### config.mk
export PLATFORM = ihp-sg13g2
export DESIGN_NAME = hazard_ctrl
export DESIGN_NICKNAME = d
export VERILOG_FILES = /design/src/rtl/hazard_pkg.sv /design/src/rtl/md_busy_tracker.sv /design/src/rtl/hazard_ctrl.sv
export SDC_FILE = /design/constraint.sdc
export NUM_CORES = 1
export LEC_CHECK = 0
export ABC_AREA = 1
export BUFFER_PORTS_ARGS = -buffer_cell sg13g2_buf_2
export CAP_MARGIN = 20
export CORE_ASPECT_RATIO = 0.8
export CORE_MARGIN = 18
export CORE_UTILIZATION = 25
export CTS_CLUSTER_DIAMETER = 200
export DETAILED_ROUTE_END_ITERATION = 8
export PLACE_DENSITY_LB_ADDON = 0.08
export SKIP_CTS_REPAIR_TIMING = 1
export SLEW_MARGIN = 0
export SYNTH_ARGS = -nofsm -noshare
export SYNTH_HDL_FRONTEND = slang
export SYNTH_HIERARCHICAL = 1
export SYNTH_SLANG_ARGS = --single-unit
### constraint.sdc
create_clock -name clk -period 1.8 [get_ports clk]
set_input_delay 0.18 -clock clk [delete_from_list [all_inputs] [get_ports clk]]
set_output_delay 0.18 -clock clk [all_outputs]
set_load 0.01 [all_outputs]
### src/rtl/hazard_pkg.sv
// Shared types and constants for the hazard controller and its helpers.
package hazard_pkg;

    // Register index that is hard-wired to zero and therefore never forwarded.
    localparam int unsigned REG_ZERO = 0;

    // Operand-select encodings for the E-stage ALU input muxes.
    typedef enum logic [1:0] {
        FWD_NONE = 2'b00,
        FWD_WB   = 2'b01,
        FWD_MEM  = 2'b10
    } fwd_sel_e;

    // Data-memory handshake tracker states.
    typedef enum logic [1:0] {
        IDLE = 2'b00,
        WAIT = 2'b01,
        ERR  = 2'b10
    } mem_state_e;

    // Mult/div occupancy tracker states.
    typedef enum logic {
        MD_IDLE = 1'b0,
        MD_BUSY = 1'b1
    } md_state_e;

endpackage : hazard_pkg

### src/rtl/md_busy_tracker.sv
// Mult/div occupancy tracker: a load/decrement counter that stays busy for
// MD_LAT cycles after the mult/div leaves the E stage.
module md_busy_tracker
    import hazard_pkg::*;
#(
    parameter int MD_LAT = 4
)
(
    input  logic clk,
    input  logic rst_n,
    input  logic load_i,
    output logic busy_o
);

    localparam int CW = $clog2(MD_LAT + 1);
    localparam logic [CW-1:0] CNT_LOAD = CW'(MD_LAT);
    localparam logic [CW-1:0] CNT_ONE  = CW'(1);
    localparam logic [CW-1:0] CNT_ZERO = {CW{1'b0}};

    md_state_e     state_q, state_d;
    logic [CW-1:0] cnt_q, cnt_d;

    // State and counter registers with synchronous reset.
    always_ff @(posedge clk) begin
        if (!rst_n) begin
            state_q <= MD_IDLE;
            cnt_q   <= CNT_ZERO;
        end else begin
            state_q <= state_d;
            cnt_q   <= cnt_d;
        end
    end

    // Next-state: a new op reloads the counter, otherwise BUSY counts down to IDLE.
    always_comb begin
        state_d = state_q;
        cnt_d   = cnt_q;
        case (state_q)
            MD_IDLE: begin
                if (load_i) begin
                    cnt_d   = CNT_LOAD;
                    state_d = MD_BUSY;
                end else begin
                    cnt_d   = CNT_ZERO;
                    state_d = MD_IDLE;
                end
            end
            MD_BUSY: begin
                if (load_i) begin
                    cnt_d = CNT_LOAD;
                end else begin
                    cnt_d = cnt_q - CNT_ONE;
                end
                if (cnt_d == CNT_ZERO) begin
                    state_d = MD_IDLE;
                end else begin
                    state_d = MD_BUSY;
                end
            end
            default: begin
                cnt_d   = CNT_ZERO;
                state_d = MD_IDLE;
            end
        endcase
    end

    assign busy_o = (state_q == MD_BUSY);

endmodule : md_busy_tracker

### src/rtl/hazard_ctrl.sv
// Five-stage pipeline hazard controller: forwarding, load-use / branch
// interlocks, mult/div occupancy stalls, variable-latency memory waits with
// timeout, and a saturating stall-cycle counter.
module hazard_ctrl
    import hazard_pkg::*;
#(
    parameter int REG_AW      = 5,
    parameter int MD_LAT      = 4,
    parameter int MEM_TIMEOUT = 15,
    parameter int CNT_W       = 16
)
(
    input  logic              clk,
    input  logic              rst_n,
    input  logic              BranchD,
    input  logic              MemToRegE,
    input  logic              RegWriteE,
    input  logic              MemToRegM,
    input  logic              RegWriteM,
    input  logic              RegWriteW,
    input  logic              MemWriteM,
    input  logic [REG_AW-1:0] RsD,
    input  logic [REG_AW-1:0] RtD,
    input  logic [REG_AW-1:0] RsE,
    input  logic [REG_AW-1:0] RtE,
    input  logic [REG_AW-1:0] RtM,
    input  logic [REG_AW-1:0] WriteRegE,
    input  logic [REG_AW-1:0] WriteRegM,
    input  logic [REG_AW-1:0] WriteRegW,
    input  logic              MdStartE,
    input  logic              MdUseD,
    input  logic              MemReqM,
    input  logic              MemReadyM,
    output logic              StallF,
    output logic              StallD,
    output logic              StallE,
    output logic              StallM,
    output logic              FlushE,
    output logic              FlushW,
    output logic [1:0]        ForwardAE,
    output logic [1:0]        ForwardBE,
    output logic              ForwardAD,
    output logic              ForwardBD,
    output logic              ForwardMM,
    output logic              MemErr,
    output logic [CNT_W-1:0]  StallCycles
);

    localparam int WW = $clog2(MEM_TIMEOUT + 1);
    // Wait count held while the final permitted wait cycle is in progress.
    localparam logic [WW-1:0]     WAIT_LAST = WW'(MEM_TIMEOUT - 1);
    localparam logic [WW-1:0]     WAIT_ONE  = WW'(1);
    localparam logic [WW-1:0]     WAIT_ZERO = {WW{1'b0}};
    localparam logic [REG_AW-1:0] ZERO_IDX  = REG_AW'(REG_ZERO);
    localparam logic [CNT_W-1:0]  CNT_MAX   = {CNT_W{1'b1}};
    localparam logic [CNT_W-1:0]  CNT_ONE   = CNT_W'(1);
    localparam logic [CNT_W-1:0]  CNT_ZERO  = {CNT_W{1'b0}};

    // A producer feeds a consumer when it writes the same non-zero register.
    function automatic logic fwd_hit(input logic [REG_AW-1:0] src,
                                     input logic [REG_AW-1:0] dst,
                                     input logic              we);
        return we && (src == dst) && (src != ZERO_IDX);
    endfunction

    mem_state_e       mem_state_q, mem_state_d;
    logic [WW-1:0]    wait_cnt_q, wait_cnt_d;
    logic [CNT_W-1:0] stall_cnt_q, stall_cnt_d;

    logic mem_wait_s;
    logic lw_stall_s;
    logic br_stall_s;
    logic md_stall_s;
    logic md_load_s;
    logic md_busy_s;

    assign MemErr      = (mem_state_q == ERR);
    assign StallCycles = stall_cnt_q;

    // Once the timeout flag is up the memory no longer holds the pipeline.
    assign mem_wait_s = MemReqM && !MemReadyM && !MemErr;
    assign lw_stall_s = MemToRegE && ((RsD == RtE) || (RtD == RtE));
    assign br_stall_s = BranchD &&
                        ((RegWriteE && ((WriteRegE == RsD) || (WriteRegE == RtD))) ||
                         (MemToRegM && ((WriteRegM == RsD) || (WriteRegM == RtD))));
    // A mult/div caught behind a memory wait has not really left E yet.
    assign md_load_s  = MdStartE && !mem_wait_s;
    assign md_stall_s = MdUseD && (md_busy_s || md_load_s);

    md_busy_tracker #(
        .MD_LAT (MD_LAT)
    ) u_md_busy (
        .clk    (clk),
        .rst_n  (rst_n),
        .load_i (md_load_s),
        .busy_o (md_busy_s)
    );

    // Forwarding selects and prioritised stall/flush controls, all forced low in reset.
    always_comb begin
        StallF    = 1'b0;
        StallD    = 1'b0;
        StallE    = 1'b0;
        StallM    = 1'b0;
        FlushE    = 1'b0;
        FlushW    = 1'b0;
        ForwardAE = FWD_NONE;
        ForwardBE = FWD_NONE;
        ForwardAD = 1'b0;
        ForwardBD = 1'b0;
        ForwardMM = 1'b0;
        if (!rst_n) begin
            StallF = 1'b0;
        end else begin
            if (fwd_hit(RsE, WriteRegM, RegWriteM)) begin
                ForwardAE = FWD_MEM;
            end else if (fwd_hit(RsE, WriteRegW, RegWriteW)) begin
                ForwardAE = FWD_WB;
            end else begin
                ForwardAE = FWD_NONE;
            end
            if (fwd_hit(RtE, WriteRegM, RegWriteM)) begin
                ForwardBE = FWD_MEM;
            end else if (fwd_hit(RtE, WriteRegW, RegWriteW)) begin
                ForwardBE = FWD_WB;
            end else begin
                ForwardBE = FWD_NONE;
            end
            ForwardAD = fwd_hit(RsD, WriteRegM, RegWriteM);
            ForwardBD = fwd_hit(RtD, WriteRegM, RegWriteM);
            ForwardMM = fwd_hit(RtM, WriteRegW, RegWriteW) && MemWriteM;

            if (mem_wait_s) begin
                // Freeze everything up to M; E is held rather than bubbled.
                StallF = 1'b1;
                StallD = 1'b1;
                StallE = 1'b1;
                StallM = 1'b1;
                FlushW = 1'b1;
            end else if (lw_stall_s || br_stall_s || md_stall_s) begin
                StallF = 1'b1;
                StallD = 1'b1;
                FlushE = 1'b1;
            end else begin
                FlushE = 1'b0;
            end
        end
    end

    // Memory tracker and stall counter registers with synchronous reset.
    always_ff @(posedge clk) begin
        if (!rst_n) begin
            mem_state_q <= IDLE;
            wait_cnt_q  <= WAIT_ZERO;
            stall_cnt_q <= CNT_ZERO;
        end else begin
            mem_state_q <= mem_state_d;
            wait_cnt_q  <= wait_cnt_d;
            stall_cnt_q <= stall_cnt_d;
        end
    end

    // Memory next-state: count waited cycles, give up into sticky ERR at the limit.
    always_comb begin
        mem_state_d = mem_state_q;
        wait_cnt_d  = wait_cnt_q;
        case (mem_state_q)
            IDLE, WAIT: begin
                if (mem_wait_s) begin
                    if (wait_cnt_q == WAIT_LAST) begin
                        mem_state_d = ERR;
                        wait_cnt_d  = wait_cnt_q;
                    end else begin
                        mem_state_d = WAIT;
                        wait_cnt_d  = wait_cnt_q + WAIT_ONE;
                    end
                end else begin
                    mem_state_d = IDLE;
                    wait_cnt_d  = WAIT_ZERO;
                end
            end
            ERR: begin
                mem_state_d = ERR;
                wait_cnt_d  = wait_cnt_q;
            end
            default: begin
                mem_state_d = IDLE;
                wait_cnt_d  = WAIT_ZERO;
            end
        endcase
    end

    // Stall-cycle counter: count fetch-stall cycles, stick at all-ones.
    always_comb begin
        stall_cnt_d = stall_cnt_q;
        if (StallF && (stall_cnt_q != CNT_MAX)) begin
            stall_cnt_d = stall_cnt_q + CNT_ONE;
        end else begin
            stall_cnt_d = stall_cnt_q;
        end
    end

endmodule : hazard_ctrl

# --- After elaboration in Yosys (flattened, before gate mapping) ---
# Index checks and enable logic that the tools add are counted.
word_totals:
  word_cells: 100
  out_inout_bits: 30
  regBits: 26
classes:
  n_addsub: 3
  n_bitwise: 2
  mux: 29
  reduce_logical: 43
  n_eq_ne: 18
ops:
  columns: ["op", "n"]
  rows:
  - ["$eq 5x5->1", 13]
  - ["$reduce_bool 5->1", 5]
  - ["$logic_and 1x1->1", 24]
  - ["$add 16x1->16 const B", 1]
  - ["$ne 16x16->1 const B", 1]
  - ["$mux 1", 14]
  - ["$mux 2", 6]
  - ["$mux 3", 3]
  - ["$mux 4", 2]
  - ["$pmux 4 s2", 1]
  - ["$logic_or 1x1->1", 7]
  - ["$pmux 3 s2", 1]
  - ["$add 4x1->4 const B", 1]
  - ["$eq 4x4->1 const B", 1]
  - ["$pmux 2 s2", 1]
  - ["$logic_not 1->1", 3]
  - ["$logic_not 3->1", 1]
  - ["$ne 3x3->1 const B", 1]
  - ["$sub 3x1->3 const B", 1]
  - ["$eq 2x1->1 const B", 1]
  - ["$eq 2x2->1 const B", 1]
  - ["$logic_not 2->1", 1]
  - ["$not 1->1", 2]
  - ["$pmux 1 s2", 1]
  - ["2 further kinds", 2]

# --- Depth between registers and ports, before layout ---
# Gate-level depths: netlist of run 1.
depth:
  word_depth: 12
  depth_mapped: 16

# --- Cells and area by module ---
# The synthesis of run 1 kept the hierarchy.
modules_own_cells:
  columns: ["mod", "instances", "seq_area_each_um2", "cells_per_inst", "area_each_um2"]
  rows:
  - ["hazard_ctrl", 1, 1077.8, 325, 3771.9]
  - ["md_busy_tracker", 1, 196.0, 24, 366.5]

# --- Least setup slack after synthesis of run 1 ---
# No wires, ideal clock.
synth_timing:
  path_type: "register to register"
  start: "register stall_cnt_q[0], in the netlist StallCycles[0]"
  end: "register stall_cnt_q[1], in the netlist StallCycles[1]"
  arrival_time_ps: 1461
  stages_incl_launch_ff: 12
  setup_ps: 120
  required_time_ps: 1680
  slack_ps: 219
  cell_sequence: "dfrbpq_1 -> nand2_2 -> nor3_2 -> nand4_1 -> nor3_2 -> nand3_1 -> nor3_2 -> nand3_1 -> buf_4 -> nand2_1 -> nand2_1 -> nor2_1"
synth_via:
  elab_chain_len: 2
synth_rtl:
  columns: ["item", "line_no", "rtl"]
  rows:
  - ["from (decl)", "hazard_ctrl.sv:68", "logic [CNT_W-1:0] stall_cnt_q, stall_cnt_d;"]
  - ["from (signal assigned)", "hazard_ctrl.sv:159", "stall_cnt_q <= stall_cnt_d;"]
  - ["branches (longest 2 deep; another with $add 16x1->16)", null, null]
# Parallel ways; which one is timed is not known.
# A chain may end at the register's enable or synchronous reset.

# --- Worst setup path in the final report of run 1 ---
layout_timing:
  start: "register stall_cnt_q[0], in the netlist StallCycles[0]"
  end: "register stall_cnt_q[11], in the netlist StallCycles[11]"
# The elaborated chain is that of the path after synthesis.

==> results of run 1 <==
## layer usage
layer / part of all wire (%) / track usage (%) / vias up
Metal5: 0 / 0 / -
Metal4: 0.42 / 0 / 0
Metal3: 48 / 9.556 / 13
Metal2: 51 / 11.77 / 1060
Metal1: - / - / 1341
## synthesized netlist by cell type (all sizes together)
library cell  count  area (um^2)
xor2             15        217.7
nor4              8        87.09
dfrbpq           26         1274
nor2             46        333.8
a22oi             6        65.09
inv              53        303.0
nand3            24        217.7
a21oi            21        190.5
nand2b            7        63.50
nor2b             6        54.43
nand2            68        511.7
and2              4        36.29
buf               7        78.02
a221oi            1        14.52
o21ai             8        72.58
a21o              1        12.70
nand4             7        76.20
xnor2            25        362.9
nand3b            1        12.70
tiehi             2        14.52
nor3             13        139.7
## worst register-to-register path, stage by stage, from the launching register on
cell and delay (ns):
dfrbpq_1 0.22, nand2_2 0.08, nor3_2 0.09, nand4_1 0.15
nor3_2 0.10, nand3_1 0.12, nor3_2 0.13, nand3_1 0.11
buf_4 0.11, nand2_2 0.09, buf_1 0.11, nand2_1 0.05
a21oi_1 0.07
## final cells by class
cell class	instances	area share, %
Tie cell	26	3.615
Sequential cell	26	24.40
Clock buffer	5	2.259
Inverter	53	5.805
Multi-Input combinational cell	261	47.31
Clock inverter	2	0.2086
Timing Repair Buffer	96	16.41
## through the flow
| stage | worst slack, ns | std cells | util (%) | power (mW) |
|---|---|---|---|---|
| 2_1_floorplan | 0.2190 | 373 | - | 0.9624 |
| 3_3_place_gp | 0.09031 | 462 | 31.27 | 1.080 |
| 3_5_place_dp | 0.09571 | 462 | 31.27 | 1.078 |
| 4_1_cts | 0.1159 | 469 | 32.06 | 1.453 |
| 5_1_grt | 0.01562 | 469 | 32.07 | 1.505 |
| 6_report | 0.2363 | 469 | 32.07 | 1.432 |
## kinds of logic (layout without fill, tap and decap cells)
kind of cell	Yosys count	in the layout	synth area share (%)
AO/OA/AOI/OAI	37	37	8.588
XOR/XNOR	40	40	14.03
buffers and inverters	60	156	9.207
flip-flops	26	26	30.78
other	2	26	0.3507
AND/OR/NAND/NOR	184	184	37.05
## cell usage in the layout, fill, tap and decap left out, drive strengths merged
master / Yosys / layout
o21ai: 8 / 8
xor2: 15 / 15
a21oi: 21 / 21
a22oi: 6 / 6
nor2b: 6 / 6
nand2b: 7 / 7
inv: 53 / 55
nor3: 13 / 13
dfrbpq: 26 / 26
tiehi: 2 / 26
a21o: 1 / 1
and2: 4 / 4
nand2: 68 / 68
a221oi: 1 / 1
nor4: 8 / 8
nor2: 46 / 46
nand3: 24 / 24
xnor2: 25 / 25
nand3b: 1 / 1
nand4: 7 / 7
buf: 7 / 101
## state kept, by name, indices dropped and copies added, names as in the netlist
signal            flops
StallCycles          16
wait_cnt_q            4
u_md_busy/cnt_q       3
mem_state_q           2
u_md_busy/busy_o      1
## worst paths after layout
kind / endpoint / slack, ns
worst max-delay path: StallCycles[11]$_SDFFE_PN0P_ / 0.24
worst min-delay path: StallCycles[2]$_SDFFE_PN0P_ / 0.30
worst max register to register: StallCycles[11]$_SDFFE_PN0P_ / 0.24
worst min register to register: StallCycles[2]$_SDFFE_PN0P_ / 0.30
## power breakdown
| group | switching (mW) | internal, mW |
|---|---|---|
| Sequential | 0.0116 | 0.807 |
| Clock | 0.153 | 0.209 |
| Combinational | 0.141 | 0.110 |
==> results.sh, run 1 <==
export IMPL_endpoint_kind="flop"
export IMPL_crit_top_cell="nor3_2"
export IMPL_antenna_found_initial=0
export IMPL_place_congestion=0.5334
export IMPL_drc=0
export IMPL_fanout_violations=0
export IMPL_hold_viol=0
export IMPL_worst_path_max_delay_cell="dfrbpq_1"
export IMPL_syn_area_um2=4139
export IMPL_grt_pass1_wl_um=16120
export IMPL_fillers=1177
export IMPL_io_buffer_count=82
export IMPL_dpl_cell_area_um2=5089
export IMPL_wl_metal2_um=5441
export IMPL_regArea_um2=1274
export IMPL_relSlewSlack_pct=90.71
export IMPL_drt_iter0_markers=87
export IMPL_vdd_drop_max_uv=15120
export IMPL_worst_slew_pin_slew_ns=0.2329
export IMPL_fin_hold_ws_ns=0.2973
export IMPL_hold_class="reg2reg"
export IMPL_cts_buffer_depth=2
export IMPL_grt_ovfl_total=0
export IMPL_row_count=30
export IMPL_cpPeakStageDelay_ns=0.22
export IMPL_hold_start="StallCycles[2]$_SDFFE_PN0P_"
export IMPL_grt_pass1_vias=2596
export IMPL_nNetsFinal=522
export IMPL_fin_area_um2=5220
export IMPL_ctsRootBufferMaster="buf_8"
export IMPL_cts_tree="built"
export IMPL_synth_seq_cells=26
export IMPL_die_y_um=151.1
export IMPL_route_metal3_wl_um=5115
export IMPL_ys_seq_area_share_pct=30.78
export IMPL_drive_gt1_share_pct=21.75
export IMPL_clk_latency_ns=0.15
export IMPL_routed_wl_um=10600
export IMPL_critPathTopFamily="simple AND/OR/NAND/NOR gates"
export IMPL_clkSlewWorstSetupHoldPaths_ns=0.03
export IMPL_reg2reg_depth=12
export IMPL_criticalPathCategory="reg2reg"
export IMPL_wire_per_inst_um=22.60
export IMPL_die_area_um2=27170
export IMPL_grt_max_degree=9
export IMPL_dr_wl_metal4_um=44
export IMPL_numCtsBuffers=5
export IMPL_powerDensity_nw_per_um2=274.2
export IMPL_critical_path_buf_inv_count=2
export IMPL_grt_usage_pct=5.278
export IMPL_r2r_start="StallCycles[0]$_SDFFE_PN0P_"
export IMPL_core_area_um2=16280
export IMPL_synthCells=349
export IMPL_drv_cap=0
export IMPL_path_depth=12
export IMPL_maxSlewViolCount=0
export IMPL_status="finished clean"
export IMPL_required_ns=1.82
export IMPL_multi_input_area_um2=2469
export IMPL_via_count=2414
export IMPL_max_freq_mhz=639.5
export IMPL_crit_arrival_ns=1.58
export IMPL_finalSetupViolations=0
export IMPL_vias_per_cell=5.147
export IMPL_min_path_cells=2
export IMPL_yosys_warnings=4
export IMPL_setup_tns_ns=0
export IMPL_yosys_cell_types_count=28
export IMPL_ant_nets=0
export IMPL_cts_sinks=26
export IMPL_dr_pass1_iters=4
export IMPL_rsz0062_at_grt="false"
export IMPL_p_leak_nw=696.6
export IMPL_area_delta_synth_final_pct=26.13
export IMPL_path_cells="nand2_2 -> nor3_2 -> nand4_1 -> nor3_2 -> nand3_1 -> nor3_2 -> nand3_1 -> buf_4 -> nand2_2 -> buf_1 -> nand2_1 -> a21oi_1"
export IMPL_initial_core_util_pct=25.43
export IMPL_die_w_um=179.9
export IMPL_cts_max_level=2
export IMPL_avgSynthCellArea_um2=11.86
export IMPL_finalCriticalPeriod_ns=1.564
export IMPL_hpwl_um=8850
export IMPL_tapCellCount=0
export IMPL_fin_skew_ns=0.002404
export IMPL_num_antenna_cells=0
export IMPL_worst_path_max_fanout=8
export IMPL_period_share_pct=86.87
export IMPL_cp_startpoint="StallCycles[0]$_SDFFE_PN0P_"
export IMPL_start_kind="flop"
export IMPL_boundaryPins=83
Power figures use the tool's default switching activity.
==> run 2, diff against run 1 <==
--- a/config.mk
+++ b/config.mk
@@ -6,7 +6,7 @@
 export NUM_CORES = 1
 export LEC_CHECK = 0
 export ABC_AREA = 1
-export BUFFER_PORTS_ARGS = -buffer_cell sg13g2_buf_2
+export BUFFER_PORTS_ARGS = -buffer_cell sg13g2_buf_4
 export CAP_MARGIN = 20
 export CORE_ASPECT_RATIO = 0.8
 export CORE_MARGIN = 18
==> results.sh, run 2 (same netlist as run 1, synthesis figures left out) <==
export IMPL_fin_skew_ns=0.002407
export IMPL_grt_usage_pct=5.455
export IMPL_rsz0062_at_grt="true"
export IMPL_start_kind="input port"
export IMPL_required_ns=1.62
export IMPL_final_cell_mix="83 x buf_4, 63 x nand2_1, 51 x inv_1"
export IMPL_finalCriticalPeriod_ns=1.609
export IMPL_status="finished clean"
export IMPL_reg2reg_slack_ns=0.20
export IMPL_period_share_pct=89.37
export IMPL_drt_iter0_markers=95
export IMPL_cts_max_level=2
export IMPL_cts_buffer_depth=2
export IMPL_io_buffer_count=82
export IMPL_numCtsBuffers=5
export IMPL_area_delta_synth_final_pct=38.62
export IMPL_finalSetupViolations=0
export IMPL_antenna_found_initial=0
export IMPL_fillers=1147
export IMPL_clk_latency_ns=0.14
export IMPL_ant_nets=0
export IMPL_relSlewSlack_pct=91.24
export IMPL_die_w_um=179.9
export IMPL_critPathTopFamily="simple AND/OR/NAND/NOR gates"
export IMPL_min_path_cells=3
export IMPL_die_area_um2=27170
export IMPL_core_area_um2=16280
export IMPL_largest_reg_flops=16
export IMPL_hold_start="rst_n"
export IMPL_r2r_start="StallCycles[2]$_SDFFE_PN0P_"
export IMPL_grt_pass1_vias=2629
export IMPL_vdd_drop_max_uv=2953
export IMPL_fanout_violations=0
export IMPL_ctsRootBufferMaster="buf_8"
export IMPL_drive_gt1_share_pct=21.85
export IMPL_criticalPathCategory="in2out"
export IMPL_cts_tree="built"
export IMPL_crit_arrival_ns=1.43
export IMPL_r2r_end="StallCycles[1]$_SDFFE_PN0P_"
export IMPL_grt_max_degree=9
export IMPL_boundaryPins=83
export IMPL_grt_ovfl_total=0
export IMPL_worst_slew_pin_slew_ns=0.2196
export IMPL_cpPeakStageDelay_ns=0.14
export IMPL_num_antenna_cells=0
export IMPL_worst_path_max_delay_cell="buf_4"
export IMPL_fin_hold_ws_ns=0.2193
export IMPL_path_cells="buf_4 -> xnor2_1 -> inv_1 -> nor3_1 -> nand2_1 -> nand2_1 -> nand2_1 -> nand2_1 -> nand2_1 -> nand2_1 -> nand2_1 -> nand2_2 -> buf_4 -> buf_2 -> buf_4"
export IMPL_die_y_um=151.1
export IMPL_dr_pass1_iters=4
export IMPL_critical_path_buf_inv_count=5
export IMPL_max_freq_mhz=621.6
export IMPL_endpoint_kind="output pin"
export IMPL_routed_wl_um=10630
export IMPL_vias_per_cell=5.109
export IMPL_nNetsFinal=529
export IMPL_hold_path_end="StallCycles[14]$_SDFFE_PN0P_"
export IMPL_wire_per_inst_um=22.34
export IMPL_via_count=2432
export IMPL_row_count=30
export IMPL_p_leak_nw=675.8
export IMPL_powerDensity_nw_per_um2=255.4
export IMPL_maxSlewViolCount=0
export IMPL_post_route_util_pct=35.25
export IMPL_grt_pass1_wl_um=16870
export IMPL_clkSlewWorstSetupHoldPaths_ns=0.03
export IMPL_initial_core_util_pct=25.43
export IMPL_crit_top_cell="nand2_1"
export IMPL_total_power_mw=1.465
export IMPL_final_common_cell="buf_4"
export IMPL_worst_path_max_fanout=7
export IMPL_drc=0
export IMPL_cts_sinks=26
export IMPL_place_congestion=0.5397
export IMPL_hold_viol=0
export IMPL_hpwl_um=8937
export IMPL_tapCellCount=0
export IMPL_hold_class="in2reg"
export IMPL_drv_cap=0
export IMPL_reg2reg_depth=13
-- run 2: layer usage --
metal / wire length [um] / global-route usage, % / share of wire [%]
Metal2: 5520 / 12.35 / 52
Metal3: 5023 / 9.738 / 47
Metal4: 90 / 0 / 0.85
Metal5: 0 / 0 / 0
-- run 2: worst reg2reg max path, stage delays in order (launching register included) --
cell and delay (ns):
dfrbpq_1 0.20, inv_1 0.06, nor3_2 0.12, nand4_1 0.16, nor3_2 0.11, nand3_1 0.13, nor3_2 0.13, nand3_1 0.16
buf_1 0.12, buf_8 0.09, buf_1 0.07, nand2_1 0.04, nand2_1 0.05, nor2_1 0.06
-- run 2: how the worst max path moves through the flow --
stage / start / cells past startpoint / end
5_1_grt: StallCycles[2]$_SDFFE_PN0P_ / 13 / StallCycles[1]$_SDFFE_PN0P_
2_1_floorplan: StallCycles[0]$_SDFFE_PN0P_ / 11 / StallCycles[1]$_SDFFE_PN0P_
4_1_cts: mem_state_q[1]$_SDFF_PN0_ / 14 / StallD
3_5_place_dp: WriteRegM[1] / 18 / StallCycles[8]$_SDFFE_PN0P_
3_3_place_gp: WriteRegM[1] / 16 / StallCycles[13]$_SDFFE_PN0P_
6_report: WriteRegM[1] / 15 / StallD
-- run 2: area by class of cell --
class                      instances  area, um^2  share of cell area, %
sequential                        26        1274                  22.20
timing repair buffer             103        1370                  23.88
multi-input combinational        261        2473                  43.11
clock inverter                     2       10.89                 0.1898
tie                               26       188.7                  3.289
clock buffer                       5       117.9                  2.056
inverter                          53       303.0                  5.281
-- run 2: power by group --
part | total [mW] | switching (mW) | internal [mW]
combinational | 0.291 | 0.144 | 0.147
sequential | 0.818 | 0.0109 | 0.807
clock | 0.357 | 0.148 | 0.209
-- run 2: per-stage QoR --
step / instances / worst slack, ns / instance area (um^2) / TNS (ns)
6_report: 476 / 0.1913 / 5737 / 0
5_1_grt: 476 / -0.01337 / 5737 / -0.02978
4_1_cts: 473 / 0.04490 / 5710 / 0
3_5_place_dp: 466 / 0.1158 / 5581 / 0
3_3_place_gp: 466 / 0.1111 / 5581 / 0
2_1_floorplan: 373 / 0.2190 / 4313 / 0
